**config.mk**
```make
export PLATFORM = ihp-sg13g2
export DESIGN_NAME = score_tick_counter_flat
export DESIGN_NICKNAME = d
export VERILOG_FILES = /design/src/rtl/score_tick_counter_if.sv /design/src/rtl/score_tick_counter.sv /design/src/flat_wrapper.sv
export SDC_FILE = /design/constraint.sdc
export NUM_CORES = 1
export LEC_CHECK = 0
export BUFFER_PORTS_ARGS = -buffer_cell sg13g2_buf_2
export CORE_MARGIN = 30
export CORE_UTILIZATION = 52
export CTS_CLUSTER_SIZE = 4
export DETAILED_ROUTE_END_ITERATION = 6
export MAX_ROUTING_LAYER = Metal4
export PLACE_DENSITY = 0.75
export SLEW_MARGIN = 15
export SYNTH_ARGS = -nofsm -noshare
export SYNTH_HDL_FRONTEND = slang
export SYNTH_SLANG_ARGS = --single-unit
```
**constraint.sdc**
```tcl
create_clock -name clk -period 1 [get_ports clk]
set_input_delay 0 -clock clk [delete_from_list [all_inputs] [get_ports clk]]
set_output_delay 0 -clock clk [all_outputs]
set_load 0.02 [all_outputs]
```
**src/rtl/score_tick_counter_if.sv**
```systemverilog
// rtl/score_tick_counter_if.sv - game-control and score bundle between the copter game FSM and the score counter
interface score_tick_counter_if;
    logic        start;
    logic        gameover;
    logic [31:0] score;

    modport master (output start, output gameover, input score);
    modport slave  (input start, input gameover, output score);
endinterface

```
**src/rtl/score_tick_counter.sv**
```systemverilog
// rtl/score_tick_counter.sv - slow-tick game score counter with IDLE/RUN/OVER control; SCORE_SATURATE_EN selects saturate vs wrap
module score_tick_counter #(
    parameter int unsigned RATE = 25
) (
    input  logic                 clk,
    input  logic                 reset,
    score_tick_counter_if.slave  bus
);

    typedef enum logic [1:0] {
        IDLE = 2'd0,
        RUN  = 2'd1,
        OVER = 2'd2
    } state_t;

    state_t      state_q, state_d;
    logic [31:0] div_q, div_d;
    logic        prev_q, prev_d;
    logic [31:0] score_q, score_d;
    logic        src;
    logic        incr;

    assign src  = div_q[RATE];
    assign incr = src & ~prev_q;

    always_ff @(posedge clk or negedge reset) begin
        if (!reset) begin
            state_q <= IDLE;
            div_q   <= 32'd0;
            prev_q  <= 1'b0;
            score_q <= 32'd0;
        end else begin
            state_q <= state_d;
            div_q   <= div_d;
            prev_q  <= prev_d;
            score_q <= score_d;
        end
    end

    always_comb begin
        state_d = state_q;
        div_d   = div_q + 32'd1;
        prev_d  = src;
        score_d = score_q;

        case (state_q)
            IDLE:    if (bus.start)    state_d = RUN;
            RUN:     if (bus.gameover) state_d = OVER;
            OVER:    state_d = OVER;
            default: state_d = IDLE;
        endcase

        // Counting keys off the present state, so a tick coincident with gameover still lands.
        if (state_q == RUN && incr) begin
`ifdef SCORE_SATURATE_EN
            if (score_q != 32'hFFFF_FFFF) begin
                score_d = score_q + 32'd1;
            end
`else
            score_d = score_q + 32'd1;
`endif
        end
    end

    assign bus.score = score_q;

endmodule

```
**src/flat_wrapper.sv**
```systemverilog
// flat-port wrapper written by rule: the top's interface ports become plain ports
module score_tick_counter_flat 
#(
    parameter int unsigned RATE = 25
)
  (clk, reset, bus_start, bus_gameover, bus_score);
  score_tick_counter_if bus_i ();
  input  logic clk;
  input  logic reset;
  input wire logic [$bits(bus_i.start)-1:0] bus_start;
  input wire logic [$bits(bus_i.gameover)-1:0] bus_gameover;
  output wire logic [$bits(bus_i.score)-1:0] bus_score;
  assign bus_i.start = bus_start;
  assign bus_i.gameover = bus_gameover;
  assign bus_score = bus_i.score;
  score_tick_counter #(.RATE(RATE)) u_core (.clk(clk), .reset(reset), .bus(bus_i));
endmodule
```
**ihp-sg13g2_excerpts/config.mk**
```make
# Some lines of ihp-sg13g2/config.mk
# A value set with ?= is a default, which the design's own settings replace.
export DONT_USE_CELLS += \
sg13g2_lgcp_1 \
sg13g2_sighold \
sg13g2_slgcp_1 \
sg13g2_dfrbp_2
export IO_PLACER_V ?= Metal2
export IO_PLACER_H ?= Metal3
export CORE_MARGIN ?= 17.5
export PLACE_DENSITY ?= 0.65
export MIN_ROUTING_LAYER    ?= Metal2
export MAX_ROUTING_LAYER    ?= Metal5
```
**ihp-sg13g2_excerpts/tech.lef**
```lef
# Some lines of ihp-sg13g2/lef/sg13g2_tech.lef
LAYER Metal2
  TYPE ROUTING ;
  DIRECTION VERTICAL ;
  PITCH 0.48 ;
  WIDTH 0.20 ;
END Metal2
LAYER Metal3
  TYPE ROUTING ;
  DIRECTION HORIZONTAL ;
  PITCH 0.42 ;
  WIDTH 0.20 ;
END Metal3
LAYER Metal4
  TYPE ROUTING ;
  DIRECTION VERTICAL ;
  PITCH 0.48 ;
  WIDTH 0.20 ;
END Metal4
LAYER Metal5
  TYPE ROUTING ;
  DIRECTION HORIZONTAL ;
  PITCH 0.42 ;
  WIDTH 0.20 ;
END Metal5
# Some lines of ihp-sg13g2/lef/sg13g2_stdcell.lef
SITE CoreSite
  CLASS CORE ;
  SIZE 0.48 BY 3.78 ;
END CoreSite
```
**ihp-sg13g2_excerpts/setRC.tcl**
```tcl
# Some lines of ihp-sg13g2/setRC.tcl
# kohm/um and pF/um, for estimates until the routed wires are extracted.
set_layer_rc -layer Metal2 -resistance 2.53519E-03 -capacitance 1.69121E-04
set_layer_rc -layer Metal3 -resistance 1.54329E-03 -capacitance 1.82832E-04
set_layer_rc -layer Metal4 -resistance 6.31424E-04 -capacitance 1.66454E-04
set_layer_rc -layer Metal5 -resistance 6.84051E-04 -capacitance 8.57431E-05
set_wire_rc -signal -resistance 2.07259E-03 -capacitance 1.73072E-04
set_wire_rc -clock -resistance 2.48603E-03 -capacitance 1.44812E-04
```
**ihp-sg13g2_excerpts/cells.lib**
```liberty
/* Parts of the Liberty data used for synthesis and timing (excerpt, values as in the source).
   Cells: for some kinds of gate, the type with the most instances after synthesis of run 1. Some
   cells of the worst setup path after synthesis of run 1 are included. Delay tables are given for
   some arcs of that path. Of an arc's conditions, only those that set its delay on the path are
   kept. Everything else is left out. */
/* ihp-sg13g2/lib/sg13g2_stdcell_typ_1p20V_25C.lib */
library (sg13g2_stdcell_typ_1p20V_25C) {
  delay_model : table_lookup;
  capacitive_load_unit (1,pf);
  leakage_power_unit : "1pW";
  time_unit : "1ns";
  voltage_unit : "1V";
  input_threshold_pct_fall : 50;
  input_threshold_pct_rise : 50;
  nom_temperature : 25;
  nom_voltage : 1.2;
  output_threshold_pct_fall : 50;
  output_threshold_pct_rise : 50;
  slew_lower_threshold_pct_fall : 20;
  slew_lower_threshold_pct_rise : 20;
  slew_upper_threshold_pct_fall : 80;
  slew_upper_threshold_pct_rise : 80;
  operating_conditions (sg13g2_stdcell_typ_1p20V_25C) {
    process : 1;
    temperature : 25;
    voltage : 1.2;
  }
  lu_table_template (TIMING_DELAY_7x7ds1) {
    variable_1 : input_net_transition;
    variable_2 : total_output_net_capacitance;
  }
  cell (sg13g2_dfrbpq_1) {
    area : 48.9888;
    cell_leakage_power : 510.516;
    pin (Q) {
      direction : "output";
      function : "IQ";
      timing () {
        related_pin : "CLK";
        timing_sense : non_unate;
        timing_type : rising_edge;
        cell_rise (TIMING_DELAY_7x7ds1) {
          index_1 ("0.0186, 0.0966, 0.174, 0.3294, 0.6408, 1.263, 2.5074");
          index_2 ("0.001, 0.0234, 0.039, 0.0648, 0.108, 0.18, 0.3");
          values ( \
            "0.156312, 0.221556, 0.264872, 0.336742, 0.456284, 0.655461, 0.98727", \
            "0.193883, 0.259702, 0.303134, 0.374646, 0.494267, 0.693571, 1.02603", \
            "0.219552, 0.28525, 0.328671, 0.400172, 0.519756, 0.718981, 1.05283", \
            "0.258003, 0.323679, 0.367198, 0.438686, 0.558207, 0.75734, 1.0894", \
            "0.313349, 0.378983, 0.422406, 0.494019, 0.613563, 0.812697, 1.14462", \
            "0.389671, 0.455303, 0.498808, 0.570266, 0.689911, 0.889149, 1.22102", \
            "0.492522, 0.55849, 0.601935, 0.673454, 0.793027, 0.992345, 1.32417" \
          );
        }
      }
    }
    pin (CLK) {
      direction : "input";
      capacitance : 0.00276968;
    }
    pin (D) {
      direction : "input";
      capacitance : 0.00141962;
    }
    pin (RESET_B) {
      direction : "input";
      capacitance : 0.00508666;
    }
    ff (IQ,IQN) {
      clear : "RESET_B'";
      clocked_on : "CLK";
      next_state : "D";
    }
  }
  cell (sg13g2_inv_1) {
    area : 5.4432;
    cell_leakage_power : 63.0032;
    pin (Y) {
      direction : "output";
      function : "!(A)";
    }
    pin (A) {
      direction : "input";
      capacitance : 0.00286745;
    }
  }
  cell (sg13g2_nand4_1) {
    area : 10.8864;
    cell_leakage_power : 91.5718;
    pin (Y) {
      direction : "output";
      function : "!(A*B*C*D)";
    }
    pin (A) {
      direction : "input";
      capacitance : 0.00287103;
    }
    pin (B) {
      direction : "input";
      capacitance : 0.00301034;
    }
    pin (C) {
      direction : "input";
      capacitance : 0.00302907;
    }
    pin (D) {
      direction : "input";
      capacitance : 0.00299934;
    }
  }
  cell (sg13g2_nor4_2) {
    area : 21.7728;
    cell_leakage_power : 199.535;
    pin (Y) {
      direction : "output";
      function : "!(A+B+C+D)";
    }
    pin (A) {
      direction : "input";
      capacitance : 0.00575888;
    }
    pin (B) {
      direction : "input";
      capacitance : 0.00571716;
    }
    pin (C) {
      direction : "input";
      capacitance : 0.00567206;
    }
    pin (D) {
      direction : "input";
      capacitance : 0.00553397;
    }
  }
  cell (sg13g2_or3_1) {
    area : 12.7008;
    pin (X) {
      direction : "output";
      function : "(A+B+C)";
      timing () {
        related_pin : "C";
        timing_sense : positive_unate;
        timing_type : combinational;
        cell_fall (TIMING_DELAY_7x7ds1) {
          index_1 ("0.0186, 0.0966, 0.174, 0.3294, 0.6408, 1.263, 2.5074");
          index_2 ("0.001, 0.0234, 0.039, 0.0648, 0.108, 0.18, 0.3");
          values ( \
            "0.11264, 0.18736, 0.225768, 0.284654, 0.381402, 0.541525, 0.807811", \
            "0.141305, 0.216676, 0.254781, 0.314059, 0.410709, 0.570823, 0.837259", \
            "0.164365, 0.241043, 0.27962, 0.339115, 0.436031, 0.596188, 0.862563", \
            "0.199386, 0.278259, 0.316905, 0.37684, 0.474305, 0.634851, 0.901166", \
            "0.247848, 0.333104, 0.372336, 0.432446, 0.529649, 0.690653, 0.957826", \
            "0.310212, 0.407046, 0.448191, 0.509213, 0.606431, 0.766258, 1.0334", \
            "0.393843, 0.510343, 0.555991, 0.619816, 0.718433, 0.879112, 1.14576" \
          );
        }
      }
    }
    pin (A) {
      direction : "input";
      capacitance : 0.00259423;
    }
    pin (B) {
      direction : "input";
      capacitance : 0.00252763;
    }
    pin (C) {
      direction : "input";
      capacitance : 0.00240308;
    }
  }
  cell (sg13g2_xnor2_1) {
    area : 14.5152;
    cell_leakage_power : 194.767;
    pin (Y) {
      direction : "output";
      function : "!(A^B)";
    }
    pin (A) {
      direction : "input";
      capacitance : 0.00562179;
    }
    pin (B) {
      direction : "input";
      capacitance : 0.00508831;
    }
  }
  cell (sg13g2_xor2_1) {
    area : 14.5152;
    pin (X) {
      direction : "output";
      function : "(A^B)";
      timing () {
        related_pin : "B";
        timing_sense : positive_unate;
        timing_type : combinational;
        when : "!A";
        cell_rise (TIMING_DELAY_7x7ds1) {
          index_1 ("0.0186, 0.0966, 0.174, 0.3294, 0.6408, 1.263, 2.5074");
          index_2 ("0.001, 0.0234, 0.039, 0.0648, 0.108, 0.18, 0.3");
          values ( \
            "0.0748588, 0.203347, 0.292217, 0.440351, 0.688996, 1.10486, 1.79748", \
            "0.106176, 0.236836, 0.326459, 0.474968, 0.723575, 1.1395, 1.83238", \
            "0.127468, 0.258204, 0.347816, 0.496313, 0.745252, 1.16054, 1.85355", \
            "0.158904, 0.289961, 0.379787, 0.528071, 0.776976, 1.1926, 1.8856", \
            "0.203132, 0.33678, 0.426962, 0.574869, 0.823816, 1.23898, 1.93141", \
            "0.26273, 0.40308, 0.493507, 0.641577, 0.890709, 1.30495, 1.99694", \
            "0.338786, 0.497061, 0.586137, 0.734581, 0.983348, 1.39776, 2.08997" \
          );
        }
      }
    }
    pin (A) {
      direction : "input";
      capacitance : 0.00574527;
    }
    pin (B) {
      direction : "input";
      capacitance : 0.00513561;
    }
  }
}
```
==> Yosys cells after proc, flatten, opt, wreduce, memory -nomap -nowiden <==
Index checks and enable logic that the tools add are counted.
{ "word_totals": {"register_bits": 67, "input_bits": 4, "output_inout_bits": 32} }
{ "op_classes": {"n_addsub": 2, "eq_ne": 4, "n_mux": 3, "bitwise": 2, "reduce_logical": 3} }
{ "ops": {"columns": ["op", "count"], "rows": [
  ["$add 32x1->32 const B", 2],
  ["$pmux 2 s3", 1],
  ["$mux 2", 2],
  ["$ne 2x2->1 const B", 2],
  ["$eq 2x1->1 const B", 1],
  ["$eq 2x2->1 const B", 1],
  ["$logic_not 2->1", 1],
  ["$reduce_and 2->1", 1],
  ["$and 1x1->1", 1],
  ["$logic_and 1x1->1", 1],
  ["$not 1->1", 1]
]} }

==> Longest topological paths before layout <==
Gate-level depths: netlist of run 1.
{ "depth": {"depth_word": 3, "depth_mapped": 6} }

==> Worst setup path before layout of run 1 <==
Ideal clock, no wire load.
{ "synth_timing": {"kind": "register -> register", "from": "reg u_core.score_q[1], in the netlist u_core.bus.score[1]", "to": "reg u_core.score_q[24], in the netlist u_core.bus.score[24]", "setup_ps": 125, "arrival_ps": 1010, "slack_ps": -135, "path_stages_with_launch": 6, "n_path_buf": 1, "synth_period_minus_slack_ps": 1135, "cell_sequence": "dfrbpq_1 -> nand4_1 -> or3_1 -> buf_4 -> nor4_2 -> xor2_1"} }
{ "synth_between": {"elab_chain_len": 1} }
{ "synth_lines": {"columns": ["element", "line_no", "source"], "rows": [
  ["start: declaration", "score_tick_counter.sv:19", "logic [31:0] score_q, score_d;"],
  ["start signal: assignment", "score_tick_counter.sv:36", "score_q <= score_d;"],
  ["$add 32x1->32", "score_tick_counter.sv:60", "score_d = score_q + 32'd1;"]
]} }
No other way between the ends.
A chain may end at the register's enable or synchronous reset.

==> Worst setup path in the final report of run 1 <==
{ "layout_timing": {"from": "reg u_core.div_q[5]", "to": "reg u_core.div_q[12]"} }
{ "layout_between": {"elab_chain_len": 1} }
{ "layout_lines": {"columns": ["element", "line_no", "source"], "rows": [
  ["start: declaration", "score_tick_counter.sv:17", "logic [31:0] div_q, div_d;"],
  ["start signal: assignment", "score_tick_counter.sv:34", "div_q <= div_d;"],
  ["$add 32x1->32", "score_tick_counter.sv:42", "div_d = div_q + 32'd1;"],
  ["net u_core.div_d[12]", "score_tick_counter.sv:17", null]
]} }
The timed path passes the listed nets, and every way through them passes these cells.

==> Cells and area after synthesis of run 1, for the excerpt's cell types <==
{ "synth_cells_by_type": {"columns": ["cell", "count", "area_um2"], "rows": [
  ["dfrbpq_1", 61, 2988.3],
  ["xnor2_1", 35, 508.0],
  ["xor2_1", 22, 319.3],
  ["nand4_1", 19, 206.8],
  ["nor4_2", 13, 283.0],
  ["inv_1", 11, 59.9],
  ["or3_1", 2, 25.4],
  ["other types (19)", 80, 852.8],
  ["all cells", 243, 5243.6]
]} }

==> Cell delays on the worst setup path before layout of run 1 <==
Ideal clock, no wire load.
{ "synth_launch": {"kind": "register -> register", "launch_clock_arrival_ns": 0.0000} }
{ "synth_arcs": {"columns": ["cell", "arc", "edge_in_out", "input_transition_ns", "fanout", "load_cap_pF", "arc_delay_ns", "t_out_ns"], "rows": [
  ["dfrbpq_1", "CLK -> Q", "rise -> rise", 0.0000, 5, 0.0344, 0.2430, 0.2430],
  ["nand4_1", "B -> Y", "rise -> fall", 0.1473, 3, 0.0134, 0.2150, 0.4581],
  ["or3_1", "C -> X", "fall -> fall", 0.1934, 1, 0.0036, 0.1775, 0.6355],
  ["buf_4", "A -> X", "fall -> fall", 0.0393, 10, 0.0545, 0.1097, 0.7452],
  ["nor4_2", "A -> Y", "fall -> rise", 0.0557, 1, 0.0052, 0.1486, 0.8938],
  ["xor2_1", "B -> X", "rise -> rise", 0.1234, 1, 0.0014, 0.1159, 1.0098]
]} }
{ "synth_capture": {"arrival_ns": 1.0098, "t_required_ns": 0.8750, "slack_ns": -0.1348} }

==> results.cfg, run 1 <==
[layout]
drive_above_1_share = 0.339
area_growth_syn_to_layout_pct = 34.4
nNetsFinal = 396
antenna_cells = 0
number_of_fill_cells = 420
layout_cells_excl_fill = 404
final_design_area_no_fill_um2 = 7050
final_util = 0.718

[pwr]
leakagePower_nw = 226
powerDensity_nw_per_um2 = 793
power_after_layout_mw = 5.59
seq_power_share = 0.600
sw_frac_of_total = 0.148
netSwitchingPower_mw = 0.825
cellInternalPower_mw = 4.76
combPwrFrac = 0.030
ir_worst_vdd_mv = 13.6
clockPowerShare = 0.370

[routing]
post_detailed_routing_wire_length_um = 9220
route.detailed.drc = 0
detail-route-antenna-nets = 0
routed_wire_length_per_instance_um = 22.8
detail_route.vias_per_cell = 5.42
detailedRoute.firstIterationViolations = 105
drt-pass1-iter-count = 4
dr_total_vias = 2189

[timing]
fin_hold_ws_ns = 0.278
rsz_0062_raised_after_global_routing = yes
timing.final.max_slew_violations = 0
min_period_over_period = 1.12
worst_slack_ns = -0.116
minimum_clock_period_ns = 1.12
slew_headroom = 0.924
final-setup-viol-count = 42
worst_pin_slew_ns = 0.191
skew_ns = 0.00623
fanout_violations = 1
clock.fmax_mhz = 896
final.setup.tns_ns = -3.04
finalHoldViolations = 0

[worst_setup_path]
worst_r2r_path_depth = 6
timing_worst_setup_path_type = register to register
worstReg2RegStart = u_core.div_q[5]
timing.critical_path.to_type = register
r2r_slack_ns = -0.12
required_time_worst_endpoint_ns = 1.21
cp_data_arrival_time_ns = 1.33
timing.rr.end = u_core.div_q[12]
critPathLaunchType = register
worstPathMaxFanout = 5

[yosys]
synth_compound_area_frac = 0.00173
yosys.area_share.simple = 0.228
synth_cell_types = 26
mappedNetlistNets = 247
synth.yosys.seq_area_share = 0.570
synth_top_area_share = 0.570
synth.cell_area_um2 = 5240
yosys-top-cells-area = sg13g2_dfrbpq_1 (57%), sg13g2_xnor2_1 (9.7%), sg13g2_xor2_1 (6.1%)
synth_comb_area_leader = simple AND/OR/NAND/NOR gates
synthMuxAreaShare = 0.00346
postSynthRegisterBits = 61
synth_top_area_cell = sg13g2_dfrbpq_1
postSynthCellCount = 243
ys_warn_count = 1
syn-mean-instance-area_um2 = 21.6
synth_xor_area_frac = 0.158

[clock_network]
htree_levels = 4
tritoncts = built
numClockSinks = 61
clockBufferDepth = 2
clk_latency_ns = 0.33
cts_inserted_buffers = 17
cts.reportedPaths.clkPinSlew_ns = 0.03
clockRootBuffer = sg13g2_buf_4

[global_route]
antenna_found_initial = 0
grt_pass1_wl_um = 14700
track_usage = 0.0700
grt_max_degree = 17
number_of_global_route_vias_before_repair = 2292
grt-ovfl-total = 0

[min_path]
holdPathStages = 1
min-delay-start = u_core.bus.score[31]
hold_path.class = register to register
min_delay_worst_endpoint = u_core.bus.score[31]

[floorplan]
core.rowCount = 26
start_util = 0.534
die_width_um = 160
nWellTaps = 0
io_pins = 36
die_height_um = 160
core-area_um2 = 9810
die_area_um2 = 25700

[run_status]
status = complete, but fails checks
failed_checks = max-fanout violations, negative setup slack

[placement]
place_ws_ns = -0.0939
placedInstanceArea_um2 = 6250
dpl_cells = 354
gp_congestion = 0.622
port-buffer-count = 35
dp_hpwl_um = 6800

[job]
drv_cap = 0
==> cell type report <==
| class | instances | area [um2] | area share |
|---|---|---|---|
| clock buffer | 28 | 472 | 0.0670 |
| clock inverter | 3 | 16.3 | 0.00232 |
| multi-input combinational | 162 | 2110 | 0.300 |
| timing repair buffer | 139 | 1360 | 0.192 |
| sequential | 61 | 3030 | 0.430 |
| inverter | 11 | 59.9 | 0.00850 |
==> Yosys cell counts <==
| library cell | instances |
|---|---|
| sg13g2_and2_1 | 8 |
| sg13g2_and3_1 | 3 |
| sg13g2_and4_1 | 6 |
| sg13g2_buf_1 | 3 |
| sg13g2_buf_16 | 1 |
| sg13g2_buf_2 | 1 |
| sg13g2_buf_4 | 3 |
| sg13g2_buf_8 | 1 |
| sg13g2_dfrbpq_1 | 61 |
| sg13g2_inv_1 | 11 |
| sg13g2_mux2_1 | 1 |
| sg13g2_nand2_1 | 19 |
| sg13g2_nand3_1 | 12 |
| sg13g2_nand4_1 | 19 |
| sg13g2_nor2_1 | 7 |
| sg13g2_nor2b_1 | 1 |
| sg13g2_nor3_1 | 1 |
| sg13g2_nor3_2 | 7 |
| sg13g2_nor4_1 | 2 |
| sg13g2_nor4_2 | 13 |
| sg13g2_o21ai_1 | 1 |
| sg13g2_or2_1 | 2 |
| sg13g2_or3_1 | 2 |
| sg13g2_or4_1 | 1 |
| sg13g2_xnor2_1 | 35 |
| sg13g2_xor2_1 | 22 |
==> logic make-up (layout without fill, tap and decap cells) <==
logic type,count (synthesis),after routing
compound gates,1,1
simple gates,103,103
mux,1,1
flops,61,61
buf+inv,20,181
xor+xnor,57,57
==> per-layer routing <==
metal   wire length [um]  part of all wire  GRT usage
Metal2              5510              0.60      0.134
Metal3              3660              0.40     0.0748
Metal4                57            0.0062          0
Metal5                 0                 0          -
==> sequential cells by signal, summed over array words and instances, names as in the netlist <==
| name | cells |
|---|---|
| u_core.bus.score | 32 |
| u_core.div_q | 26 |
| u_core.state_q | 2 |
| u_core.prev_q | 1 |
==> worst max-delay path by stage <==
stage	end	from	slack [ns]	cells past startpoint
CTS	u_core.bus.score[21]	u_core.bus.score[1]	-0.12	6
floorplan	u_core.bus.score[24]	u_core.bus.score[0]	-0.08	5
global route	u_core.div_q[12]	u_core.div_q[5]	-0.19	6
finish	u_core.div_q[12]	u_core.div_q[5]	-0.12	6
global placement	u_core.bus.score[12]	u_core.bus.score[3]	-0.08	6
detailed placement	u_core.bus.score[16]	u_core.bus.score[3]	-0.09	6
==> critical path, stage by stage, from the launching register on <==
cell	delay, ns
sg13g2_dfrbpq_1	0.19
sg13g2_nand4_1	0.17
sg13g2_or3_1	0.26
sg13g2_buf_8	0.12
sg13g2_buf_2	0.08
sg13g2_nor3_2	0.08
sg13g2_xor2_1	0.11
==> placed cells by master, fill, tap and decap left out <==
cell                  netlist  final
sg13g2_nor2_1               7      2
sg13g2_nor2b_1              1      1
sg13g2_inv_1               11     14
sg13g2_and4_1               6      6
sg13g2_nand3_1             12     12
sg13g2_nor3_2               7      8
sg13g2_buf_2                1     48
sg13g2_mux2_1               1      1
sg13g2_buf_1                3     81
sg13g2_xnor2_1             35     35
sg13g2_xor2_1              22     22
sg13g2_nand2_1             19     15
sg13g2_buf_8                1     27
sg13g2_or2_1                2      2
sg13g2_dfrbpq_2             0     22
sg13g2_nor4_2              13     15
sg13g2_and2_1               8      8
sg13g2_and3_1               3      2
sg13g2_buf_4                3      7
sg13g2_or3_1                2      2
sg13g2_dfrbpq_1            61     39
sg13g2_o21ai_1              1      1
sg13g2_dlygate4sd3_1        0      4
sg13g2_nand2_2              0      4
sg13g2_nand4_1             19     19
sg13g2_and3_2               0      1
sg13g2_or4_1                1      1
sg13g2_nor2_2               0      5
==> what timing repair did <==
item / 4_1_cts / 5_1_grt
resized for setup: 10 / 13
hold buffers: 4 / 0
pin swaps: 33 / 19
setup buffers: 11 / 4
hold endpoints to repair: 7 / 0
setup endpoints to repair: 36 / 45
==> power by group through the flow <==
stage                     logic [mW]  registers (mW)  clock network, mW
final                          0.167            3.35               2.07
after global routing           0.180            3.35               2.21
after CTS                      0.165            3.35               2.10
after detailed placement       0.139            3.38                  0
after global placement         0.136            3.38                  0
after floorplan               0.0469            3.39                  0
No activity file was read; power rests on OpenSTA's default activity.
==> inputs of run 2 (changes only) <==
PLACE_DENSITY = 0.76   (was 0.75)
==> results.cfg, run 2 (synthesis gave the netlist of run 1 again) <==
[timing]
fin_hold_ws_ns = 0.0410
skew_ns = 0.00397
slew_headroom = 0.904
final-setup-viol-count = 29
rsz_0062_raised_after_global_routing = yes
timing.final.max_slew_violations = 0
fanout_violations = 1
worst_slack_ns = -0.127
min_period_over_period = 1.13
clock.fmax_mhz = 887
final.setup.tns_ns = -1.71
finalHoldViolations = 0
worst_pin_slew_ns = 0.240
minimum_clock_period_ns = 1.13

[layout]
largest_register_ff_count = 32
layout.cells.most_common = sg13g2_buf_1
layout_common_cells = sg13g2_buf_1 (84), sg13g2_buf_2 (44), sg13g2_dfrbpq_1 (39)
antenna_cells = 0
nNetsFinal = 393
drive_above_1_share = 0.330
final_util = 0.708
number_of_fill_cells = 444
layout_cells_excl_fill = 400
area_growth_syn_to_layout_pct = 32.4

[worst_setup_path]
timing_worst_setup_path_type = register to register
required_time_worst_endpoint_ns = 1.21
worstPathMaxFanout = 5
cp_data_arrival_time_ns = 1.33
critPathLaunchType = register
worst_r2r_path_depth = 6
timing.critical_path.to_type = register

[routing]
drt-pass1-iter-count = 4
dr_total_vias = 2138
route.detailed.drc = 0
post_detailed_routing_wire_length_um = 9140
detailedRoute.firstIterationViolations = 82
detail_route.vias_per_cell = 5.35
routed_wire_length_per_instance_um = 22.8
detail-route-antenna-nets = 0

[clock_network]
htree_levels = 4
cts.reportedPaths.clkPinSlew_ns = 0.03
clk_latency_ns = 0.33
cts_inserted_buffers = 17
tritoncts = built
clockRootBuffer = sg13g2_buf_4
numClockSinks = 61
clockBufferDepth = 2

[global_route]
grt_util_metal2 = 0.135
antenna_found_initial = 0
track_usage = 0.0684
busiest_layer = Metal2
grt_max_degree = 17
number_of_global_route_vias_before_repair = 2199
grt-ovfl-total = 0
grtUsagemetal3 = 0.0696
grt_pass1_wl_um = 14200
globalRoutemetal4Util = 0

[job]
drv_cap = 0

[pwr]
ir_worst_vdd_mv = 6.57
power_after_layout_mw = 5.55
leakagePower_nw = 229
powerDensity_nw_per_um2 = 799

[floorplan]
die_height_um = 160
core-area_um2 = 9810
start_util = 0.534
io_pins = 36
nWellTaps = 0
die_width_um = 160
die_area_um2 = 25700
core.rowCount = 26

[run_status]
status = complete, but fails checks
failed_checks = max-fanout violations, negative setup slack

[placement]
gp_congestion = 0.610
dpl_cells = 353
port-buffer-count = 35
dp_hpwl_um = 6880

[min_path]
hold_path.class = input port to asynchronous set/reset pin
## run 2: cell types whose count changed in the layout (fill, tap and decap cells not counted), sizes merged
cell and delta:
dlygate4sd3 -1, buf -3
## run 2: path summary, 6_finish.rpt
check,start,to,slack (ns)
worst min register to register,u_core.bus.score[31],u_core.bus.score[31],0.27
worst min-delay path,reset,u_core.bus.score[20],0.04
max in group asynchronous,reset,u_core.bus.score[11],0.57
worst max-delay path,u_core.bus.score[3],u_core.bus.score[22],-0.13
worst max register to register,u_core.bus.score[3],u_core.bus.score[22],-0.13
min in group clk,u_core.bus.score[31],u_core.bus.score[31],0.27
## run 2: what timing repair did
action / CTS / global route
setup buffers: 7 / 10
setup endpoints to repair: 30 / 46
cloned: 0 / 0
resized for setup: 10 / 8
pin swaps: 27 / 30
endpoints found under the hold margin: 2 / 0
hold buffers: 3 / 0
## run 2: layer usage
layer / wire [um] / up-vias
Metal2: 5520 / 922
Metal4: 146 / 0
Metal1: - / 1190
Metal3: 3470 / 26
Metal5: 0 / -
## run 2: critical path, stage by stage (launching register included)
cell and delay, ns:
sg13g2_dfrbpq_2 0.19, sg13g2_nand4_1 0.12, sg13g2_buf_2 0.12, sg13g2_nor3_2 0.19, sg13g2_buf_2 0.15, sg13g2_nand4_1 0.13, sg13g2_xnor2_1 0.11
## run 2: through the flow
step	area (um2)	setup WS (ns)
6_report	6940	-0.127
5_1_grt	6940	-0.216
4_1_cts	6860	-0.104
3_5_place_dp	6220	-0.0960
3_3_place_gp	6210	-0.0839
2_1_floorplan	5350	-0.0837
## run 2: where the power goes
group	switching (mW)	internal [mW]
sequential	0.0122	3.34
combinational	0.0794	0.0890
clock	0.703	1.32
## run 2: cell type report
class	count	area, um2	share of cell area
sequential	61	3030	0.436
multi-input combinational	162	2120	0.305
timing repair buffer	136	1260	0.181
clock buffer	27	464	0.0669
inverter	11	59.9	0.00862
clock inverter	3	16.3	0.00235
==> inputs of run 3 (changes only) <==
CELL_PAD_IN_SITES_DETAIL_PLACEMENT = 0   (was unset)
CELL_PAD_IN_SITES_GLOBAL_PLACEMENT = 1   (was unset)
CORE_ASPECT_RATIO = 0.6   (was unset)
CORE_UTILIZATION = 43   (was 52)
PLACE_DENSITY = 0.75   (was 0.76)
==> results.cfg, run 3 (synthesis gave the netlist of run 1 again) <==
[run_status]
status = complete, but fails checks
failed_checks = max-fanout violations, negative setup slack

[layout]
final_util = 0.619
antenna_cells = 0
layout.cells.most_common = sg13g2_buf_1
layout_common_cells = sg13g2_buf_1 (78), sg13g2_buf_2 (51), sg13g2_dfrbpq_1 (39)
drive_above_1_share = 0.338
nNetsFinal = 391
number_of_fill_cells = 578
largest_register_ff_count = 32
final_design_area_no_fill_um2 = 7310
area_growth_syn_to_layout_pct = 39.4

[pwr]
cellInternalPower_mw = 5.94
clockPowerShare = 0.495
netSwitchingPower_mw = 1.03
seq_power_share = 0.482
sw_frac_of_total = 0.147
combPwrFrac = 0.023
powerDensity_nw_per_um2 = 954
leakagePower_nw = 341
ir_worst_vdd_mv = 7.18

[timing]
worst_slack_ns = -0.186
rsz_0062_raised_after_global_routing = yes
fin_hold_ws_ns = 0.278
worst_pin_slew_ns = 0.256
min_period_over_period = 1.19
skew_ns = 0.00330
clock.fmax_mhz = 843
slew_headroom = 0.898
final-setup-viol-count = 44
fanout_violations = 1
minimum_clock_period_ns = 1.19
finalHoldViolations = 0
timing.final.max_slew_violations = 0

[routing]
drt-pass1-iter-count = 4
dr_total_vias = 2190
detailedRoute.firstIterationViolations = 64
detail_route.vias_per_cell = 5.49
post_detailed_routing_wire_length_um = 9480
routed_wire_length_per_instance_um = 23.8
route.detailed.drc = 0
detail-route-antenna-nets = 0

[floorplan]
die_area_um2 = 29500
die_height_um = 146
io_pins = 36
core-area_um2 = 11800
start_util = 0.444
die_width_um = 203
nWellTaps = 0
core.rowCount = 22

[clock_network]
tritoncts = built
cts.reportedPaths.clkPinSlew_ns = 0.03
clk_latency_ns = 0.29
htree_levels = 4
clockRootBuffer = sg13g2_buf_8
numClockSinks = 61
cts_inserted_buffers = 17
clockBufferDepth = 2

[worst_setup_path]
r2r_slack_ns = -0.19
cp_data_arrival_time_ns = 1.36
crit_slowest_cell = sg13g2_dfrbpq_2
crit_chain = nand4_1 > buf_2 > nor3_2 > buf_2 > nand4_1 > xnor2_1
worstPathMaxFanout = 5
timing.critical_path.to_type = register
cp.buffers_inverters = 2
timing_worst_setup_path_type = register to register
max_stage_delay_ns = 0.19
gate_family_responsible_for_the_most_delay_along_the_worst_path = simple AND/OR/NAND/NOR gates
required_time_worst_endpoint_ns = 1.17
critPathLaunchType = register

[placement]
placedInstanceArea_um2 = 6170
gp_congestion = 0.615
port-buffer-count = 35
dp_hpwl_um = 7000

[global_route]
globalRoutemetal4Util = 0
grt_util_metal2 = 0.101
number_of_global_route_vias_before_repair = 2356
busiest_layer = Metal2
grt_pass1_wl_um = 14900
grt-ovfl-total = 0
grtUsagemetal3 = 0.0785
antenna_found_initial = 0
grt_max_degree = 17
track_usage = 0.0615

[job]
drv_cap = 0

[min_path]
hold_path.class = register to register
==> run 3: changes by cell type in the layout (fill, tap and decap cells not counted) <==
cell and change:
sg13g2_nand2_2 -1, sg13g2_dlygate4sd3_1 +1, sg13g2_nand2_1 +1, sg13g2_buf_1 -6
sg13g2_buf_2 +7, sg13g2_buf_4 -6, sg13g2_buf_16 +16, sg13g2_buf_8 -13
==> run 3: final cells by class <==
| class | count | area, um2 | area share |
|---|---|---|---|
| clock buffers | 28 | 829 | 0.113 |
| repair buffers | 134 | 1260 | 0.173 |
| multi-input cells | 162 | 2110 | 0.289 |
| clock inverters | 3 | 16.3 | 0.00223 |
| inverters | 11 | 59.9 | 0.00819 |
| flip-flops and latches | 61 | 3030 | 0.414 |
==> run 3: worst register-to-register path, delay by kind of cell, from the launching register on <==
family | cells | stage delay (ns)
xor gates and xnor gates | 1 | 0.12
buffers and inverters | 2 | 0.28
DFF | 1 | 0.19
and+or+nand+nor | 3 | 0.49
==> run 3: what timing repair did <==
action | in CTS | in global routing
endpoints found under the setup margin | 39 | 48
setup buffers | 10 | 9
pin swaps | 25 | 33
hold buffers | 4 | 0
gates resized for setup | 12 | 11
endpoints found under the hold margin | 5 | 0
==> run 3: worst paths after layout <==
check | startpoint | end | depth (start not counted)
hold / removal | u_core.div_q[24] | u_core.div_q[24] | 1
setup reg to reg | u_core.bus.score[1] | u_core.bus.score[13] | 6
setup / recovery | u_core.bus.score[1] | u_core.bus.score[13] | 6
min in group asynchronous | reset | u_core.div_q[16] | 2
max in group asynchronous | reset | u_core.div_q[10] | 4
hold reg to reg | u_core.div_q[24] | u_core.div_q[24] | 1
==> run 3: metrics by stage <==
step           setup slack, ns  total power, mW  setup TNS (ns)  cells
6_report                -0.186             6.97           -4.53    399
5_1_grt                 -0.277             7.14           -7.44    399
3_5_place_dp            -0.140             3.52           -2.20    348
4_1_cts                 -0.152             7.02           -3.07    392
3_3_place_gp           -0.0666             3.51           -1.02    348
2_1_floorplan          -0.0837             3.44           -1.25    243
==> run 3: per-layer routing <==
layer	wire length, um	vias to the layer above
Metal1	-	1191
Metal2	4950	989
Metal5	0	-
Metal3	4510	10
Metal4	23	0
==> run 3: power by group through the flow <==
stage	registers [mW]	clock network, mW	logic, mW
floorplan	3.39	0	0.0469
global placement	3.38	0	0.132
detailed placement	3.38	0	0.135
CTS	3.36	3.50	0.161
global route	3.36	3.61	0.173
finish	3.36	3.45	0.160
